===== src/rtl/hd44780_timing_pkg.sv =====
// Shared timing definitions for the HD44780 controller: prescale helper,
// LCD wait times in microseconds, and the delay timer state encoding.
package hd44780_timing_pkg;

  // LCD command and initialisation waits, expressed in microsecond ticks
  localparam int T_POWERON_US = 15000;
  localparam int T_INIT1_US   = 4100;
  localparam int T_INIT2_US   = 100;
  localparam int T_CLEAR_US   = 1640;
  localparam int T_CMD_US     = 40;
  localparam int T_E_PULSE_US = 1;

  typedef enum logic {
    ST_IDLE = 1'b0,
    ST_RUN  = 1'b1
  } timer_state_e;

  // Number of system clocks per timer tick; 0 flags an unusable ratio
  function automatic int prescale_of(input int clk_hz, input int tick_hz);
    if (tick_hz <= 0) return 0;
    return clk_hz / tick_hz;
  endfunction

  // Prescaler register width: ceil(log2(prescale)), never below one bit
  function automatic int prescale_width(input int prescale);
    if (prescale <= 2) return 1;
    return $clog2(prescale);
  endfunction

endpackage


===== src/rtl/hd44780_tick_prescaler.sv =====
// Tick prescaler: a down-counter that emits a one-cycle tick each time it
// passes through zero. Shared by the delay timer and the E-pulse generator.
module hd44780_tick_prescaler #(
  parameter int PRESCALE = 48,
  parameter int WIDTH    = 6
) (
  input  logic clk_i,
  input  logic rst_ni,
  input  logic clear_i,
  input  logic load_i,
  input  logic en_i,
  output logic tick_o
);

  localparam logic [WIDTH-1:0] RELOAD = WIDTH'(PRESCALE - 1);

  logic [WIDTH-1:0] cnt_q;
  logic [WIDTH-1:0] cnt_d;

  // Clear wins over load; a running counter wraps back to the full period at zero
  always_comb begin
    cnt_d = cnt_q;
    if (clear_i) begin
      cnt_d = '0;
    end else if (load_i) begin
      cnt_d = RELOAD;
    end else if (en_i) begin
      if (cnt_q == '0) cnt_d = RELOAD;
      else             cnt_d = cnt_q - WIDTH'(1);
    end
  end

  // Counter register with asynchronous reset
  always_ff @(posedge clk_i or negedge rst_ni) begin
    if (!rst_ni) cnt_q <= '0;
    else         cnt_q <= cnt_d;
  end

  assign tick_o = en_i && (cnt_q == '0);

endmodule


===== src/rtl/hd44780_delay_timer.sv =====
// HD44780 delay timer: loads a delay in ticks, counts it down at the
// prescaled tick rate and emits a registered one-cycle expiry pulse.
// Optional periodic reload is enabled by defining HD44780_DELAY_TIMER_RELOAD_EN.
module hd44780_delay_timer
  import hd44780_timing_pkg::*;
#(
  parameter int COUNT_BITS = 16,
  parameter int CLK_HZ     = 48000000,
  parameter int TICK_HZ    = 1000000
) (
  input  logic                  CLK_I,
  input  logic                  RST_N_I,
  input  logic [COUNT_BITS-1:0] DAT_I,
  input  logic                  start_strobe,
  input  logic                  abort_strobe,
`ifdef HD44780_DELAY_TIMER_RELOAD_EN
  input  logic                  periodic,
`endif
  output logic                  busy,
  output logic                  end_strobe,
  output logic [COUNT_BITS-1:0] count_o
);

  localparam int PRESCALE = prescale_of(CLK_HZ, TICK_HZ);
  localparam int PRE_W    = prescale_width(PRESCALE);

  if (PRESCALE < 1) begin : g_bad_prescale
    $error("hd44780_delay_timer: CLK_HZ/TICK_HZ must be at least 1");
  end

  timer_state_e          state_q, state_d;
  logic [COUNT_BITS-1:0] count_q, count_d;
  logic                  end_q, end_d;
  logic                  pre_clear, pre_load, pre_en, pre_tick;
`ifdef HD44780_DELAY_TIMER_RELOAD_EN
  logic                  periodic_q, periodic_d;
  logic [COUNT_BITS-1:0] reload_q, reload_d;
`endif

  hd44780_tick_prescaler #(
    .PRESCALE (PRESCALE),
    .WIDTH    (PRE_W)
  ) u_prescaler (
    .clk_i   (CLK_I),
    .rst_ni  (RST_N_I),
    .clear_i (pre_clear),
    .load_i  (pre_load),
    .en_i    (pre_en),
    .tick_o  (pre_tick)
  );

  // Next-state logic: start beats abort and expiry, abort beats expiry
  always_comb begin
    state_d   = state_q;
    count_d   = count_q;
    end_d     = 1'b0;
    pre_clear = 1'b0;
    pre_load  = 1'b0;
    pre_en    = (state_q == ST_RUN);
`ifdef HD44780_DELAY_TIMER_RELOAD_EN
    periodic_d = periodic_q;
    reload_d   = reload_q;
`endif
    if (start_strobe) begin
      if (DAT_I != '0) begin
        state_d  = ST_RUN;
        count_d  = DAT_I;
        pre_load = 1'b1;
      end else begin
        state_d   = ST_IDLE;
        count_d   = '0;
        end_d     = 1'b1;
        pre_clear = 1'b1;
      end
`ifdef HD44780_DELAY_TIMER_RELOAD_EN
      periodic_d = periodic && (DAT_I != '0);
      reload_d   = DAT_I;
`endif
    end else if (state_q == ST_RUN) begin
      if (abort_strobe) begin
        state_d   = ST_IDLE;
        count_d   = '0;
        pre_clear = 1'b1;
      end else if (pre_tick) begin
        if (count_q <= COUNT_BITS'(1)) begin
          end_d = 1'b1;
`ifdef HD44780_DELAY_TIMER_RELOAD_EN
          if (periodic_q) begin
            count_d = reload_q;
          end else begin
            state_d   = ST_IDLE;
            count_d   = '0;
            pre_clear = 1'b1;
          end
`else
          state_d   = ST_IDLE;
          count_d   = '0;
          pre_clear = 1'b1;
`endif
        end else begin
          count_d = count_q - COUNT_BITS'(1);
        end
      end
    end
  end

  // State, count and expiry pulse registers with asynchronous reset
  always_ff @(posedge CLK_I or negedge RST_N_I) begin
    if (!RST_N_I) begin
      state_q <= ST_IDLE;
      count_q <= '0;
      end_q   <= 1'b0;
    end else begin
      state_q <= state_d;
      count_q <= count_d;
      end_q   <= end_d;
    end
  end

`ifdef HD44780_DELAY_TIMER_RELOAD_EN
  // Latched reload value and mode for periodic operation
  always_ff @(posedge CLK_I or negedge RST_N_I) begin
    if (!RST_N_I) begin
      periodic_q <= 1'b0;
      reload_q   <= '0;
    end else begin
      periodic_q <= periodic_d;
      reload_q   <= reload_d;
    end
  end
`endif

  assign busy       = (state_q == ST_RUN);
  assign end_strobe = end_q;
  assign count_o    = count_q;

endmodule


===== config.mk =====
export PLATFORM = asap7
export DESIGN_NAME = hd44780_delay_timer
export DESIGN_NICKNAME = d
export VERILOG_FILES = /design/src/rtl/hd44780_timing_pkg.sv /design/src/rtl/hd44780_tick_prescaler.sv /design/src/rtl/hd44780_delay_timer.sv
export SDC_FILE = /design/constraint.sdc
export NUM_CORES = 1
export LEC_CHECK = 0
export BUFFER_PORTS_ARGS = -buffer_cell BUFx2_ASAP7_75t_R
export CORE_UTILIZATION = 35
export CORNER = BC
export DETAILED_ROUTE_END_ITERATION = 12
export PLACE_DENSITY_LB_ADDON = 0.25
export SLEW_MARGIN = 40
export SYNTH_ARGS = -nofsm -noshare
export SYNTH_HDL_FRONTEND = slang
export SYNTH_SLANG_ARGS = --single-unit
export TNS_END_PERCENT = 10

===== constraint.sdc =====
# times in ps, capacitances in fF
create_clock -name CLK_I -period 335 [get_ports CLK_I]
set_input_delay 100.5 -clock CLK_I [delete_from_list [all_inputs] [get_ports CLK_I]]
set_output_delay 100.5 -clock CLK_I [all_outputs]
set_load 5 [all_outputs]

## Word-level counts from Yosys, hierarchy flattened

Cells that the tools add are included.

- Bits in registers: 24
- Input port bits: 20
- Output and inout bits: 18

- $add $sub $neg: 2
- Order comparisons: 1
- Muxes and demuxes: 26
- Reduce and logical (&&, ||, !) cells: 7

Operator list:

| cell | count |
|---|---|
| 2-to-1 mux 16 bit | 6 |
| 2-to-1 mux 6 bit | 4 |
| <= comparator 16 x 1 -> 1 bit, second input constant | 1 |
| 2-to-1 mux 1 bit | 16 |
| nonzero test 16 bit | 1 |
| subtractor 16 x 1 -> 16 bit, second input constant | 1 |
| logical NOT 6 bit | 1 |
| nonzero test 3 bit | 2 |
| subtractor 6 x 1 -> 6 bit, second input constant | 1 |
| AND reduction 2 bit | 1 |
| nonzero test 2 bit | 1 |
| logical AND 1 bit | 1 |

## Depth between registers and ports, before layout

Gate-level depths: netlist of the first run.

- Depth after elaboration: 7
- Gate-level depth with buffers: 6
- Gate-level depth less buffers: 5

## Hierarchy

From an unflattened synthesis of the first run, not the netlist that was laid out.

- Cells, all modules: 167
- Area, all modules: 23.590 sq um

Modules (own cells, without submodules):

| module | instances | cells an instance | area an instance (sq um) | sequential area each (sq um) |
|---|---|---|---|---|
| hd44780_delay_timer | 1 | 138 | 18.692 | 6.823 |
| hd44780_tick_prescaler | 1 | 29 | 4.899 | 2.274 |

## Worst setup path before layout of the first run

OpenSTA, ideal clock, no wires.

- Path kind: in2reg
- Start point: in DAT_I[11]
- End point: reg u_prescaler.cnt_q[3]
- Arrival: 237.0 ps
- Required time: 329.3 ps
- Path slack: 92.3 ps
- Cell stages on the path: 5
- Buffers on the path: 0
- Cells stage by stage: OR4x1 > OR5x1 > OA211x2 > AO221x1 > AO221x2

- Word-level cells in the longest chain between the ends: 5
- Elaborated cells between the ends (all ways): 8
- Those cells by class: 6 x mux; 2 x reduce/logical

RTL lines:

| what | line | RTL |
|---|---|---|
| start: declaration | hd44780_delay_timer.sv:13 | `input logic [COUNT_BITS-1:0] DAT_I,` |
| nonzero test 16 bit * | hd44780_delay_timer.sv:65 | `if (DAT_I != '0) begin` |
| 2-to-1 mux 1 bit | hd44780_delay_timer.sv:65 |  |
| 2-to-1 mux 1 bit | hd44780_delay_timer.sv:64 | `if (start_strobe) begin` |
| 2-to-1 mux 6 bit | hd44780_tick_prescaler.sv:25 | `end else if (load_i) begin` |
| 2-to-1 mux 6 bit | hd44780_tick_prescaler.sv:23 | `if (clear_i) begin` |
| end signal: assignment | hd44780_tick_prescaler.sv:36 | `else cnt_q <= cnt_d;` |
| end: declaration | hd44780_tick_prescaler.sv:17 | `logic [WIDTH-1:0] cnt_q;` |

Every way passes the cells marked *; elsewhere a longest branch is shown, timed or not.
A chain may end at the register's enable or synchronous reset.

## Worst setup path after layout of the first run

- Start point: reg count_q[10] (netlist: count_o[10])
- End point: out count_o[10]

RTL lines:

| what | line | RTL |
|---|---|---|
| start: declaration | hd44780_delay_timer.sv:32 | `logic [COUNT_BITS-1:0] count_q, count_d;` |
| start signal: assignment | hd44780_delay_timer.sv:115 | `count_q <= count_d;` |
| end: declaration | hd44780_delay_timer.sv:21 | `output logic [COUNT_BITS-1:0] count_o` |

No word-level cell between the ends.

==> flow_summary.html, run 1 <==
<table>
<tr><th>Metric</th><th>Value</th></tr>
<tr><th colspan="2">Run status</th></tr>
<tr><td>Outcome</td><td>complete, no violations</td></tr>
<tr><th colspan="2">Logic synthesis</th></tr>
<tr><td>Yosys cell types</td><td>30</td></tr>
<tr><td>Fraction of the yosys area taken by sequential cells</td><td>39.9%</td></tr>
<tr><td>Count of mapped cells out of synthesis</td><td>167</td></tr>
<tr><td>Summed instance area of the synthesized netlist</td><td>22.8 µm²</td></tr>
<tr><td>Mean post-synth cell area</td><td>0.137 µm²</td></tr>
<tr><td>Number of synthesized register bits</td><td>24</td></tr>
<tr><td>Total of warnings raised by yosys</td><td>1</td></tr>
<tr><th colspan="2">Finish</th></tr>
<tr><td>Area taken by flip-flops and latches</td><td>9.10 µm²</td></tr>
<tr><td>Final antenna diode count</td><td>0</td></tr>
<tr><td>Core occupancy in the finished layout</td><td>44.6%</td></tr>
<tr><td>Area used by multi-input combinational logic</td><td>11.8 µm²</td></tr>
<tr><td>Finished Layout Cells</td><td>283</td></tr>
<tr><td>Fraction of final layout cells sized beyond drive strength 1</td><td>29.3%</td></tr>
<tr><td>Number of nets in the finished design</td><td>246</td></tr>
<tr><td>Growth of design area from synthesis to finish</td><td>23.1%</td></tr>
<tr><td>Filler cell count in the final layout</td><td>354</td></tr>
<tr><th colspan="2">Critical path</th></tr>
<tr><td>Start-to-end type of the worst setup path</td><td>reg2out</td></tr>
<tr><td>Worst r2r src</td><td>u_prescaler.cnt_q[0]$_DFFE_PN0P_</td></tr>
<tr><td>Required time at the endpoint of the critical path</td><td>235 ps</td></tr>
<tr><td>Maximum fanout along the worst path</td><td>7</td></tr>
<tr><td>Worst setup path start</td><td>count_o[10]$_DFFE_PN0P_</td></tr>
<tr><td>Type of origin of the critical path</td><td>register</td></tr>
<tr><td>Category of the worst setup path capture point</td><td>output pin</td></tr>
<tr><td>Worst Path Arrival</td><td>138 ps</td></tr>
<tr><th colspan="2">Floorplan</th></tr>
<tr><td>Die width</td><td>10.1 µm</td></tr>
<tr><td>I/O Pins</td><td>38</td></tr>
<tr><td>Core area</td><td>63.0 µm²</td></tr>
<tr><td>Starting density of the core</td><td>36.2%</td></tr>
<tr><td>Cell Rows</td><td>29</td></tr>
<tr><td>Chip Height</td><td>10.1 µm</td></tr>
<tr><td>Die ar.</td><td>101 µm²</td></tr>
<tr><th colspan="2">Min path</th></tr>
<tr><td>Start point of the worst hold path</td><td>u_prescaler.cnt_q[4]$_DFFE_PN0P_</td></tr>
<tr><td>Path type of the worst min-delay path</td><td>reg2reg</td></tr>
<tr><th colspan="2">Power</th></tr>
<tr><td>Total power density per cell area</td><td>9820 nW/µm²</td></tr>
<tr><td>Worst VDD drop</td><td>2170 µV</td></tr>
<tr><td>Static leakage</td><td>0.0116 µW</td></tr>
<tr><th colspan="2">Clock network</th></tr>
<tr><td>Clock root buffer master</td><td>BUFx2_ASAP7_75t_R</td></tr>
<tr><td>Total number of clock tree sinks</td><td>24</td></tr>
<tr><td>Maximum buffer depth of the clock tree</td><td>2</td></tr>
<tr><td>CTS tree</td><td>built</td></tr>
<tr><td>Number of levels in the clock H-tree</td><td>1</td></tr>
<tr><td>Clock transition at the register clock pins on the worst setup and hold paths after CTS</td><td>31 ps</td></tr>
<tr><td>Hold buffers post-CTS</td><td>0</td></tr>
<tr><td>Buffers inserted during post-CTS setup optimization</td><td>0</td></tr>
<tr><td>Clock Latency Late Sink</td><td>37 ps</td></tr>
<tr><td>Count of cells resized by post-cts repair</td><td>0</td></tr>
<tr><td>Number of buffers created by CTS</td><td>3</td></tr>
<tr><th colspan="2">Global route</th></tr>
<tr><td>First-pass GRT wire length</td><td>822 µm</td></tr>
<tr><td>Number of global-route vias before repair</td><td>1790</td></tr>
<tr><td>Global routing usage summed across all routing layers</td><td>6.31%</td></tr>
<tr><td>Total congestion overflow after global routing</td><td>0</td></tr>
<tr><td>Largest net degree at the start of global routing</td><td>25</td></tr>
<tr><th colspan="2">Place</th></tr>
<tr><td>Post-placement worst setup slack</td><td>67.6 ps</td></tr>
<tr><td>Instance count after placement with tap cells included</td><td>279</td></tr>
<tr><td>Placed wire-length estimate after detailed placement</td><td>395 µm</td></tr>
<tr><td>RD Place Congestion</td><td>0.577</td></tr>
<tr><td>Buffers on Ports</td><td>37</td></tr>
<tr><th colspan="2">Routing</th></tr>
<tr><td>Detail Route M4 WL</td><td>44 µm</td></tr>
<tr><td>Pre-antenna DRT Iters</td><td>3</td></tr>
<tr><td>Total via count after detailed routing</td><td>1923</td></tr>
<tr><td>Residual DRC count</td><td>0</td></tr>
<tr><td>Detailed router's first-iteration violation count</td><td>39</td></tr>
<tr><td>Routed wirelength normalized by instance count</td><td>1.82 µm</td></tr>
<tr><td>Final ANT Viol Nets</td><td>0</td></tr>
<tr><td>Length of routed M3 wiring</td><td>227 µm</td></tr>
<tr><td>M2 routed wirelength after detailed routing</td><td>219 µm</td></tr>
<tr><td>Total routed wirelength</td><td>515 µm</td></tr>
<tr><td>Via-per-instance ratio</td><td>6.80</td></tr>
<tr><th colspan="2">Run</th></tr>
<tr><td>Number of maximum-capacitance violations</td><td>0</td></tr>
<tr><th colspan="2">STA</th></tr>
<tr><td>Final critical delay including setup and external delays</td><td>238 ps</td></tr>
<tr><td>Actual transition at the worst max-transition pin</td><td>86.2 ps</td></tr>
<tr><td>Maximum operating frequency</td><td>4.20 GHz</td></tr>
<tr><td>Final critical-path setup slack</td><td>96.9 ps</td></tr>
<tr><td>Clock skew</td><td>3.65 ps</td></tr>
<tr><td>Final count of hold timing violations</td><td>0</td></tr>
<tr><td>Tcrit/Tclk final</td><td>71.1%</td></tr>
<tr><td>Setup repair after global routing missed its margin</td><td>no</td></tr>
<tr><td>Pins over their slew limit</td><td>0</td></tr>
<tr><td>Fin Setup TNS</td><td>0 ps</td></tr>
<tr><td>Total of endpoints with negative setup slack in the final report</td><td>0</td></tr>
<tr><td>Worst max-slew margin expressed relative to the limit</td><td>73.1%</td></tr>
</table>
cells in the mapped netlist:
master	instances	area share, %
INVx1_ASAP7_75t_R	26	5.0
DFFASRHQNx1_ASAP7_75t_R	24	40
AO21x1_ASAP7_75t_R	13	5.0
OAI21x1_ASAP7_75t_R	13	6.6
AO22x1_ASAP7_75t_R	12	6.9
AO32x1_ASAP7_75t_R	9	4.6
AND4x1_ASAP7_75t_R	8	3.6
NAND2x1_ASAP7_75t_R	8	3.1
OA21x2_ASAP7_75t_R	7	3.1
AND3x1_ASAP7_75t_R	4	1.5
AO221x1_ASAP7_75t_R	4	2.6
BUFx2_ASAP7_75t_R	4	1.3
OR2x2_ASAP7_75t_R	4	1.5
AND2x2_ASAP7_75t_R	3	1.2
AND5x1_ASAP7_75t_R	3	1.5
NOR2x1_ASAP7_75t_R	3	1.2
OR4x1_ASAP7_75t_R	3	1.3
AND4x2_ASAP7_75t_R	2	1.0
AO221x2_ASAP7_75t_R	2	1.4
BUFx3_ASAP7_75t_R	2	0.77
BUFx4f_ASAP7_75t_R	2	1.0
OR3x1_ASAP7_75t_R	2	0.77
OR5x1_ASAP7_75t_R	2	1.0
AO211x2_ASAP7_75t_R	1	1.0
AO22x2_ASAP7_75t_R	1	0.64
AOI21x1_ASAP7_75t_R	1	0.51
NAND2x2_ASAP7_75t_R	1	0.64
NOR2x2_ASAP7_75t_R	1	0.64
OA211x2_ASAP7_75t_R	1	0.51
TIEHIx1_ASAP7_75t_R	1	0.19
registers in the layout, summed over array words and instances, names as in the netlist:
register,cells
count_o,16
busy,1
end_strobe,1
u_prescaler.cnt_q,6
cells by family (layout without fill, tap and decap cells):
family,count (synthesis),after routing,share of synthesized area (%)
other,1,24,0.192
AO/OA/AOI/OAI,64,64,32.9
buffers and inverters,34,69,8.05
flip-flops,24,24,39.9
AND/OR/NAND/NOR,44,44,19.0
placed cells by master (no fill, tap or decap):
master                   synthesis  layout
BUFx2_ASAP7_75t_R                4      40
INVx1_ASAP7_75t_R               26      26
DFFASRHQNx1_ASAP7_75t_R         24      24
TIEHIx1_ASAP7_75t_R              1      24
AO21x1_ASAP7_75t_R              13      13
OAI21x1_ASAP7_75t_R             13      13
AO22x1_ASAP7_75t_R              12      12
AO32x1_ASAP7_75t_R               9       9
AND4x1_ASAP7_75t_R               8       8
NAND2x1_ASAP7_75t_R              8       8
OA21x2_ASAP7_75t_R               7       7
AND3x1_ASAP7_75t_R               4       4
OR2x2_ASAP7_75t_R                4       4
AO221x1_ASAP7_75t_R              4       4
OR4x1_ASAP7_75t_R                3       3
NOR2x1_ASAP7_75t_R               3       3
AND5x1_ASAP7_75t_R               3       3
AND2x2_ASAP7_75t_R               3       3
OR5x1_ASAP7_75t_R                2       2
AND4x2_ASAP7_75t_R               2       2
OR3x1_ASAP7_75t_R                2       2
AO221x2_ASAP7_75t_R              2       2
BUFx3_ASAP7_75t_R                2       2
NAND2x2_ASAP7_75t_R              1       1
NOR2x2_ASAP7_75t_R               1       1
AO22x2_ASAP7_75t_R               1       1
OA211x2_ASAP7_75t_R              1       1
AO211x2_ASAP7_75t_R              1       1
AOI21x1_ASAP7_75t_R              1       1
BUFx8_ASAP7_75t_R                0       1
final cells by class:
class / count / share of cell area, %
Multi-Input combinational cell: 108 / 42.2
Sequential cell: 24 / 32.4
Timing Repair Buffer: 39 / 10.2
Tap cell: 58 / 6.02
Inverter: 26 / 4.05
Tie cell: 24 / 3.74
Clock buffer: 4 / 1.40
final timing paths:
check | endpoint | slack [ps] | cells past startpoint
worst max-delay path | count_o[10] | 97 | 2
worst min-delay path | u_prescaler.cnt_q[4]$_DFFE_PN0P_ | 38 | 1
worst max register to register | count_o[7]$_DFFE_PN0P_ | 101 | 6
worst min register to register | u_prescaler.cnt_q[4]$_DFFE_PN0P_ | 38 | 1
max in group asynchronous | u_prescaler.cnt_q[2]$_DFFE_PN0P_ | 244 | 1
min in group asynchronous | u_prescaler.cnt_q[0]$_DFFE_PN0P_ | 69 | 1
power by group:
part	switching (µW)	internal, µW	leakage (µW)
sequential	15.9	99.1	0.00275
clock	33.3	25.7	0.000283
combinational	60.7	40.9	0.00857
metal layers:
metal | global-route usage, % | vias to the layer above | share of wire (%)
M5 | 2.20 | 0 | 4.7
M2 | 15.5 | 1058 | 43
M4 | 1.91 | 24 | 8.5
M3 | 11.4 | 128 | 44
M1 | - | 713 | -
M7 | 0 | - | 0
M6 | 0 | 0 | 0
stage by stage:
step	hold slack, ps	power [µW]	area (µm²)
detailed placement	37.8	219	27.7
floorplan	35.8	192	23.8
finish	38.3	276	28.1
global route	39.4	285	28.1
global placement	38.3	219	27.7
CTS	38.7	276	28.1
worst max-delay path, cell delays in order, from the launching register on:
cell and delay [ps]:
DFFASRHQNx1_ASAP7_75t_R 64, INVx1_ASAP7_75t_R 14, BUFx2_ASAP7_75t_R 22
No activity file was read; power rests on OpenSTA's default activity.
==> run 2: changes to the inputs <==
==> constraint.sdc (replaced) <==
# times in ps, capacitances in fF
create_clock -name CLK_I -period 200 [get_ports CLK_I]
set_input_delay 60 -clock CLK_I [delete_from_list [all_inputs] [get_ports CLK_I]]
set_output_delay 60 -clock CLK_I [all_outputs]
set_load 5 [all_outputs]
==> run 2 against run 1 <==
  * Flip-flop and latch count stayed put
  * Wire length is 9.9% higher
  * Via count is 4.3% higher
  * Core utilization is 4.7 points higher
  * Sequential power is 58% higher
  * Non-clock buffer count is 34 higher
  * Clock skew is 0.21 ps lower
  * Largest cell class unchanged
==> flow_summary.html, run 2 (same netlist as run 1, synthesis figures left out) <==
<table>
<tr><th>Metric</th><th>Value</th></tr>
<tr><th colspan="2">Finish</th></tr>
<tr><td>Filler cell count in the final layout</td><td>351</td></tr>
<tr><td>Fraction of final layout cells sized beyond drive strength 1</td><td>38.6%</td></tr>
<tr><td>Flip-flop count of the largest register, all copies and words added</td><td>16</td></tr>
<tr><td>Final antenna diode count</td><td>0</td></tr>
<tr><td>Core occupancy in the finished layout</td><td>49.3%</td></tr>
<tr><td>Finished Layout Cells</td><td>317</td></tr>
<tr><td>Leading cell type in the layout, fill and taps excluded</td><td>BUFx2_ASAP7_75t_R</td></tr>
<tr><td>Growth of design area from synthesis to finish</td><td>36.2%</td></tr>
<tr><td>Number of nets in the finished design</td><td>281</td></tr>
<tr><td>Commonest non-fill, non-tap cells in the layout</td><td>BUFx2_ASAP7_75t_R (38), BUFx3_ASAP7_75t_R (37), INVx1_ASAP7_75t_R (26), DFFASRHQNx1_ASAP7_75t_R (24), TIEHIx1_ASAP7_75t_R (24)</td></tr>
<tr><th colspan="2">Clock network</th></tr>
<tr><td>Total number of clock tree sinks</td><td>24</td></tr>
<tr><td>Number of buffers created by CTS</td><td>3</td></tr>
<tr><td>Number of levels in the clock H-tree</td><td>1</td></tr>
<tr><td>Clock root buffer master</td><td>BUFx2_ASAP7_75t_R</td></tr>
<tr><td>Maximum buffer depth of the clock tree</td><td>2</td></tr>
<tr><td>Hold buffers post-CTS</td><td>0</td></tr>
<tr><td>Clock Latency Late Sink</td><td>37 ps</td></tr>
<tr><td>Clock transition at the register clock pins on the worst setup and hold paths after CTS</td><td>31 ps</td></tr>
<tr><td>CTS tree</td><td>built</td></tr>
<tr><th colspan="2">Place</th></tr>
<tr><td>Buffers on Ports</td><td>37</td></tr>
<tr><td>Post-placement worst setup slack</td><td>-8.01 ps</td></tr>
<tr><td>Instance count after placement with tap cells included</td><td>308</td></tr>
<tr><td>Placed wire-length estimate after detailed placement</td><td>433 µm</td></tr>
<tr><td>RD Place Congestion</td><td>0.545</td></tr>
<tr><th colspan="2">STA</th></tr>
<tr><td>Pins over their slew limit</td><td>0</td></tr>
<tr><td>Final critical-path setup slack</td><td>2.25 ps</td></tr>
<tr><td>Maximum operating frequency</td><td>5.06 GHz</td></tr>
<tr><td>Setup repair after global routing missed its margin</td><td>yes</td></tr>
<tr><td>Tcrit/Tclk final</td><td>98.9%</td></tr>
<tr><td>Actual transition at the worst max-transition pin</td><td>84.5 ps</td></tr>
<tr><td>Clock skew</td><td>3.44 ps</td></tr>
<tr><td>Final critical delay including setup and external delays</td><td>198 ps</td></tr>
<tr><td>Fin Setup TNS</td><td>0 ps</td></tr>
<tr><td>Worst max-slew margin expressed relative to the limit</td><td>73.6%</td></tr>
<tr><td>Final count of hold timing violations</td><td>0</td></tr>
<tr><td>Total of endpoints with negative setup slack in the final report</td><td>0</td></tr>
<tr><th colspan="2">Run status</th></tr>
<tr><td>Outcome</td><td>complete, no violations</td></tr>
<tr><th colspan="2">Routing</th></tr>
<tr><td>Total via count after detailed routing</td><td>2006</td></tr>
<tr><td>Residual DRC count</td><td>0</td></tr>
<tr><td>Pre-antenna DRT Iters</td><td>4</td></tr>
<tr><td>Routed wirelength normalized by instance count</td><td>1.79 µm</td></tr>
<tr><td>Total routed wirelength</td><td>566 µm</td></tr>
<tr><td>Final ANT Viol Nets</td><td>0</td></tr>
<tr><td>Via-per-instance ratio</td><td>6.33</td></tr>
<tr><td>Detailed router's first-iteration violation count</td><td>23</td></tr>
<tr><th colspan="2">Power</th></tr>
<tr><td>Clock share of power</td><td>16.2%</td></tr>
<tr><td>Total power density per cell area</td><td>15500 nW/µm²</td></tr>
<tr><td>Net switching power figure</td><td>194 µW</td></tr>
<tr><td>Internal power</td><td>286 µW</td></tr>
<tr><td>Worst VDD drop</td><td>3370 µV</td></tr>
<tr><td>Portion of total power attributed to combinational logic</td><td>46.0%</td></tr>
<tr><td>Relative contribution of sequential cells to total power</td><td>37.8%</td></tr>
<tr><td>Overall power of the completed layout</td><td>480 µW</td></tr>
<tr><td>Static leakage</td><td>0.0143 µW</td></tr>
<tr><td>Switching power share of the total</td><td>40.4%</td></tr>
<tr><th colspan="2">Critical path</th></tr>
<tr><td>Number of cells on the worst reg-to-reg path</td><td>6</td></tr>
<tr><td>Worst reg2reg path endpoint</td><td>count_o[4]$_DFFE_PN0P_</td></tr>
<tr><td>Required time at the endpoint of the critical path</td><td>235 ps</td></tr>
<tr><td>Type of origin of the critical path</td><td>register</td></tr>
<tr><td>Category of the worst setup path capture point</td><td>register</td></tr>
<tr><td>Worst Path Arrival</td><td>233 ps</td></tr>
<tr><td>Worst r2r src</td><td>count_o[9]$_DFFE_PN0P_</td></tr>
<tr><td>Setup slack of the most critical reg-to-reg path</td><td>2 ps</td></tr>
<tr><td>Start-to-end type of the worst setup path</td><td>reg2reg</td></tr>
<tr><td>Maximum fanout along the worst path</td><td>9</td></tr>
<tr><th colspan="2">Min path</th></tr>
<tr><td>Path type of the worst min-delay path</td><td>in2async</td></tr>
<tr><th colspan="2">Global route</th></tr>
<tr><td>Largest net degree at the start of global routing</td><td>25</td></tr>
<tr><td>First-pass GRT wire length</td><td>861 µm</td></tr>
<tr><td>Total congestion overflow after global routing</td><td>0</td></tr>
<tr><td>Number of global-route vias before repair</td><td>1828</td></tr>
<tr><td>Global routing usage summed across all routing layers</td><td>6.68%</td></tr>
<tr><th colspan="2">Floorplan</th></tr>
<tr><td>Die width</td><td>10.1 µm</td></tr>
<tr><td>Starting density of the core</td><td>36.2%</td></tr>
<tr><td>Core area</td><td>63.0 µm²</td></tr>
<tr><td>Die ar.</td><td>101 µm²</td></tr>
<tr><td>Chip Height</td><td>10.1 µm</td></tr>
<tr><td>I/O Pins</td><td>38</td></tr>
<tr><td>Cell Rows</td><td>29</td></tr>
<tr><th colspan="2">Run</th></tr>
<tr><td>Number of maximum-capacitance violations</td><td>0</td></tr>
</table>
[run 2: cell count changes in the layout (fill, tap and decap cells not counted), sizes merged]
cell,delta
BUF,+33
OA21,+1
[run 2: layer usage]
| metal | GRT usage (%) | wire (µm) |
|---|---|---|
| M7 | 0 | 0 |
| M6 | 0 | 0 |
| M5 | 2.07 | 21 |
| M4 | 1.58 | 49 |
| M3 | 12.6 | 265 |
| M2 | 16.4 | 230 |
[run 2: worst max-delay path, stage by stage, from the launching register on]
cell	delay, ps
DFFASRHQNx1_ASAP7_75t_R	50
AND4x2_ASAP7_75t_R	33
AND4x2_ASAP7_75t_R	34
NOR2x2_ASAP7_75t_R	17
BUFx3_ASAP7_75t_R	20
AO32x1_ASAP7_75t_R	21
AO22x1_ASAP7_75t_R	19
[run 2: power groups by stage]
stage          registers, µW  logic (µW)  clock network [µW]
6_report                 182         221                77.6
5_1_grt                  183         230                82.2
4_1_cts                  182         217                77.3
3_5_place_dp             186         213                   0
3_3_place_gp             186         213                   0
2_1_floorplan            192         130                   0
[run 2: worst max-delay path by stage]
stage                                       end                     from  cells past startpoint
2_1_floorplan  u_prescaler.cnt_q[3]$_DFFE_PN0P_                DAT_I[11]                      5
5_1_grt                 count_o[14]$_DFFE_PN0P_   count_o[9]$_DFFE_PN0P_                      6
6_report                 count_o[4]$_DFFE_PN0P_   count_o[9]$_DFFE_PN0P_                      6
3_5_place_dp   u_prescaler.cnt_q[3]$_DFFE_PN0P_                DAT_I[11]                      6
3_3_place_gp   u_prescaler.cnt_q[3]$_DFFE_PN0P_                DAT_I[11]                      6
4_1_cts                  count_o[4]$_DFFE_PN0P_  count_o[11]$_DFFE_PN0P_                      6
[run 2: metrics by stage]
stage               hold slack (ps)  cell area [µm²]
global route                   30.6             31.1
global placement               37.6             30.2
floorplan                      35.8             23.8
CTS                            32.2             30.7
finish                         26.8             31.1
detailed placement             37.2             30.2
[run 2: repair_timing]
action	CTS	global route
gates resized for setup	0	2
cloned	0	1
setup buffers	2	3
pin swaps	0	1
hold endpoints to repair	0	0
endpoints found under the setup margin	2	10
[run 2: area by class of cell]
cell class              instances  area (µm²)  share of cell area, %
multi-input cells             109        11.9                   38.4
flip-flops and latches         24        9.10                   29.3
repair buffers                 73        5.93                   19.1
well taps                      58        1.69                   5.44
inverters                      26        1.14                   3.66
tie cells                      24        1.05                   3.38
clock buffers                   3       0.219                  0.704
==> run 3: changes to the inputs <==
--- a/config.mk
+++ b/config.mk
@@ -6,11 +6,12 @@
 export NUM_CORES = 1
 export LEC_CHECK = 0
 export BUFFER_PORTS_ARGS = -buffer_cell BUFx2_ASAP7_75t_R
+export CORE_ASPECT_RATIO = 1.1
 export CORE_UTILIZATION = 35
 export CORNER = BC
 export DETAILED_ROUTE_END_ITERATION = 12
 export PLACE_DENSITY_LB_ADDON = 0.25
-export SLEW_MARGIN = 40
+export SLEW_MARGIN = 10
 export SYNTH_ARGS = -nofsm -noshare
 export SYNTH_HDL_FRONTEND = slang
 export SYNTH_SLANG_ARGS = --single-unit
==> run 3 against run 2 <==
  * Register-to-register slack improved by 4 ps
  * Die area is essentially flat
  * Hold slack gained 3.0 ps
  * First-iteration DRC count grew to 2.7 times the previous value
  * Largest cell class unchanged
  * Critical endpoint is now count_o[1]
  * Wire length fell by 2.7%
  * Maximum frequency grew 1.2%
  * Count of clock-buffer cells in the layout increased by 1
  * Cell count up 0.95%
  * Cell area rose by 0.42%
  * Global-route usage down 0.082 points
  * Sequential power about the same
==> flow_summary.html, run 3 (same netlist as run 1, synthesis figures left out) <==
<table>
<tr><th>Metric</th><th>Value</th></tr>
<tr><th colspan="2">Run status</th></tr>
<tr><td>Outcome</td><td>complete, no violations</td></tr>
<tr><th colspan="2">Clock network</th></tr>
<tr><td>Number of buffers created by CTS</td><td>3</td></tr>
<tr><td>Count of cells resized by post-cts repair</td><td>0</td></tr>
<tr><td>Clock root buffer master</td><td>BUFx2_ASAP7_75t_R</td></tr>
<tr><td>Total number of clock tree sinks</td><td>24</td></tr>
<tr><td>CTS tree</td><td>built</td></tr>
<tr><td>Clock Latency Late Sink</td><td>38 ps</td></tr>
<tr><td>Clock transition at the register clock pins on the worst setup and hold paths after CTS</td><td>30 ps</td></tr>
<tr><td>Maximum buffer depth of the clock tree</td><td>2</td></tr>
<tr><td>Hold buffers post-CTS</td><td>0</td></tr>
<tr><td>Number of levels in the clock H-tree</td><td>1</td></tr>
<tr><th colspan="2">Floorplan</th></tr>
<tr><td>Chip Height</td><td>10.5 µm</td></tr>
<tr><td>Cell Rows</td><td>31</td></tr>
<tr><td>Core area</td><td>64.2 µm²</td></tr>
<tr><td>Starting density of the core</td><td>35.6%</td></tr>
<tr><td>I/O Pins</td><td>38</td></tr>
<tr><td>Die ar.</td><td>102 µm²</td></tr>
<tr><td>Die width</td><td>9.70 µm</td></tr>
<tr><th colspan="2">Critical path</th></tr>
<tr><td>Largest stage delay on the critical path</td><td>51 ps</td></tr>
<tr><td>Category of the worst setup path capture point</td><td>output pin</td></tr>
<tr><td>Worst r2r src</td><td>count_o[1]$_DFFE_PN0P_</td></tr>
<tr><td>Worst reg2reg path endpoint</td><td>count_o[12]$_DFFE_PN0P_</td></tr>
<tr><td>Worst Path Arrival</td><td>135 ps</td></tr>
<tr><td>Required time at the endpoint of the critical path</td><td>140 ps</td></tr>
<tr><td>Number of cells on the worst reg-to-reg path</td><td>5</td></tr>
<tr><td>Type of origin of the critical path</td><td>register</td></tr>
<tr><td>Setup slack of the most critical reg-to-reg path</td><td>7 ps</td></tr>
<tr><td>Start-to-end type of the worst setup path</td><td>reg2out</td></tr>
<tr><td>Crit-path cells</td><td>BUFx3 -&gt; INVx1 -&gt; BUFx2</td></tr>
<tr><td>Maximum fanout along the worst path</td><td>3</td></tr>
<tr><td>Worst setup path start</td><td>count_o[1]$_DFFE_PN0P_</td></tr>
<tr><td>Highest-delay cell along the critical path</td><td>DFFASRHQNx1_ASAP7_75t_R</td></tr>
<tr><th colspan="2">Finish</th></tr>
<tr><td>Core occupancy in the finished layout</td><td>48.6%</td></tr>
<tr><td>Flip-flop count of the largest register, all copies and words added</td><td>16</td></tr>
<tr><td>Fraction of final layout cells sized beyond drive strength 1</td><td>38.4%</td></tr>
<tr><td>Finished Layout Cells</td><td>320</td></tr>
<tr><td>Growth of design area from synthesis to finish</td><td>36.7%</td></tr>
<tr><td>Commonest non-fill, non-tap cells in the layout</td><td>BUFx2_ASAP7_75t_R (40), BUFx3_ASAP7_75t_R (33), INVx1_ASAP7_75t_R (26), DFFASRHQNx1_ASAP7_75t_R (24), TIEHIx1_ASAP7_75t_R (24)</td></tr>
<tr><td>Leading cell type in the layout, fill and taps excluded</td><td>BUFx2_ASAP7_75t_R</td></tr>
<tr><td>Number of nets in the finished design</td><td>279</td></tr>
<tr><td>Final antenna diode count</td><td>0</td></tr>
<tr><th colspan="2">Power</th></tr>
<tr><td>Total power density per cell area</td><td>16000 nW/µm²</td></tr>
<tr><td>Static leakage</td><td>0.0144 µW</td></tr>
<tr><td>Worst VDD drop</td><td>3300 µV</td></tr>
<tr><th colspan="2">STA</th></tr>
<tr><td>Final critical delay including setup and external delays</td><td>195 ps</td></tr>
<tr><td>Final count of hold timing violations</td><td>0</td></tr>
<tr><td>Pins over their slew limit</td><td>0</td></tr>
<tr><td>Setup repair after global routing missed its margin</td><td>no</td></tr>
<tr><td>Actual transition at the worst max-transition pin</td><td>81.0 ps</td></tr>
<tr><td>Tcrit/Tclk final</td><td>97.7%</td></tr>
<tr><td>Clock skew</td><td>4.21 ps</td></tr>
<tr><td>Maximum operating frequency</td><td>5.12 GHz</td></tr>
<tr><td>Total of endpoints with negative setup slack in the final report</td><td>0</td></tr>
<tr><td>Worst max-slew margin expressed relative to the limit</td><td>74.7%</td></tr>
<tr><th colspan="2">Place</th></tr>
<tr><td>Instance count after placement with tap cells included</td><td>315</td></tr>
<tr><td>Placed wire-length estimate after detailed placement</td><td>440 µm</td></tr>
<tr><td>Buffers on Ports</td><td>37</td></tr>
<tr><td>RD Place Congestion</td><td>0.556</td></tr>
<tr><th colspan="2">Routing</th></tr>
<tr><td>Residual DRC count</td><td>0</td></tr>
<tr><td>Via-per-instance ratio</td><td>6.32</td></tr>
<tr><td>M2 routed wirelength after detailed routing</td><td>195 µm</td></tr>
<tr><td>Detailed router's first-iteration violation count</td><td>61</td></tr>
<tr><td>Length of routed M3 wiring</td><td>291 µm</td></tr>
<tr><td>Total via count after detailed routing</td><td>2021</td></tr>
<tr><td>Final ANT Viol Nets</td><td>0</td></tr>
<tr><td>Routed wirelength normalized by instance count</td><td>1.72 µm</td></tr>
<tr><td>Total routed wirelength</td><td>551 µm</td></tr>
<tr><td>Detail Route M4 WL</td><td>39 µm</td></tr>
<tr><td>Pre-antenna DRT Iters</td><td>4</td></tr>
<tr><th colspan="2">Global route</th></tr>
<tr><td>Total congestion overflow after global routing</td><td>0</td></tr>
<tr><td>Number of global-route vias before repair</td><td>1957</td></tr>
<tr><td>First-pass GRT wire length</td><td>872 µm</td></tr>
<tr><td>Largest net degree at the start of global routing</td><td>25</td></tr>
<tr><td>Global routing usage summed across all routing layers</td><td>6.60%</td></tr>
<tr><th colspan="2">Min path</th></tr>
<tr><td>Path type of the worst min-delay path</td><td>in2async</td></tr>
<tr><th colspan="2">Run</th></tr>
<tr><td>Number of maximum-capacitance violations</td><td>0</td></tr>
</table>
-- run 3: critical path: cells and delay by family (launching register included) --
family	cells	cell delay, ps
flip-flops	1	51
buffers and inverters	3	47
-- run 3: power by group --
group / internal [µW] / switching, µW
sequential: 166 / 14.4
clock: 43.1 / 57.3
combinational: 97.1 / 122
total: 306 / 194
-- run 3: worst max-delay path by stage --
stage,endpoint,slack (ps)
2_1_floorplan,u_prescaler.cnt_q[3]$_DFFE_PN0P_,4
3_3_place_gp,u_prescaler.cnt_q[3]$_DFFE_PN0P_,-6
3_5_place_dp,u_prescaler.cnt_q[3]$_DFFE_PN0P_,-8
4_1_cts,count_o[1],4
5_1_grt,count_o[1],0.4
6_report,count_o[1],5
-- run 3: layout make-up --
class | count | area, µm²
clock buffers | 4 | 0.394
fillers | 369 | 33.0
inverters | 26 | 1.14
multi-input cells | 108 | 11.8
flip-flops and latches | 24 | 9.10
well taps | 62 | 1.81
tie cells | 24 | 1.05
repair buffers | 72 | 5.88
-- run 3: per-layer routing --
metal	up-vias	global-route usage (%)	part of all wire [%]
M7	-	0	0
M6	2	0	0
M5	2	2.36	4.5
M4	30	1.88	7.1
M3	109	14.7	53
M2	1099	13.0	35
M1	779	-	-
-- run 3: what timing repair did --
item | in CTS | in global routing
endpoints found under the setup margin | 0 | 4
setup buffers | 0 | 1
endpoints found under the hold margin | 0 | 0
-- run 3: stage by stage --
stage          TNS (ps)  power (µW)  hold slack [ps]  setup slack [ps]  instance area [µm²]
6_report              0         500             29.7              4.61                 31.2
5_1_grt               0         514             29.6             0.388                 31.2
4_1_cts               0         500             31.1              3.59                 31.1
3_5_place_dp      -15.3         402             37.6             -8.17                 30.7
3_3_place_gp      -10.2         401             37.8             -6.07                 30.7
2_1_floorplan         0         322             35.8              4.36                 23.8
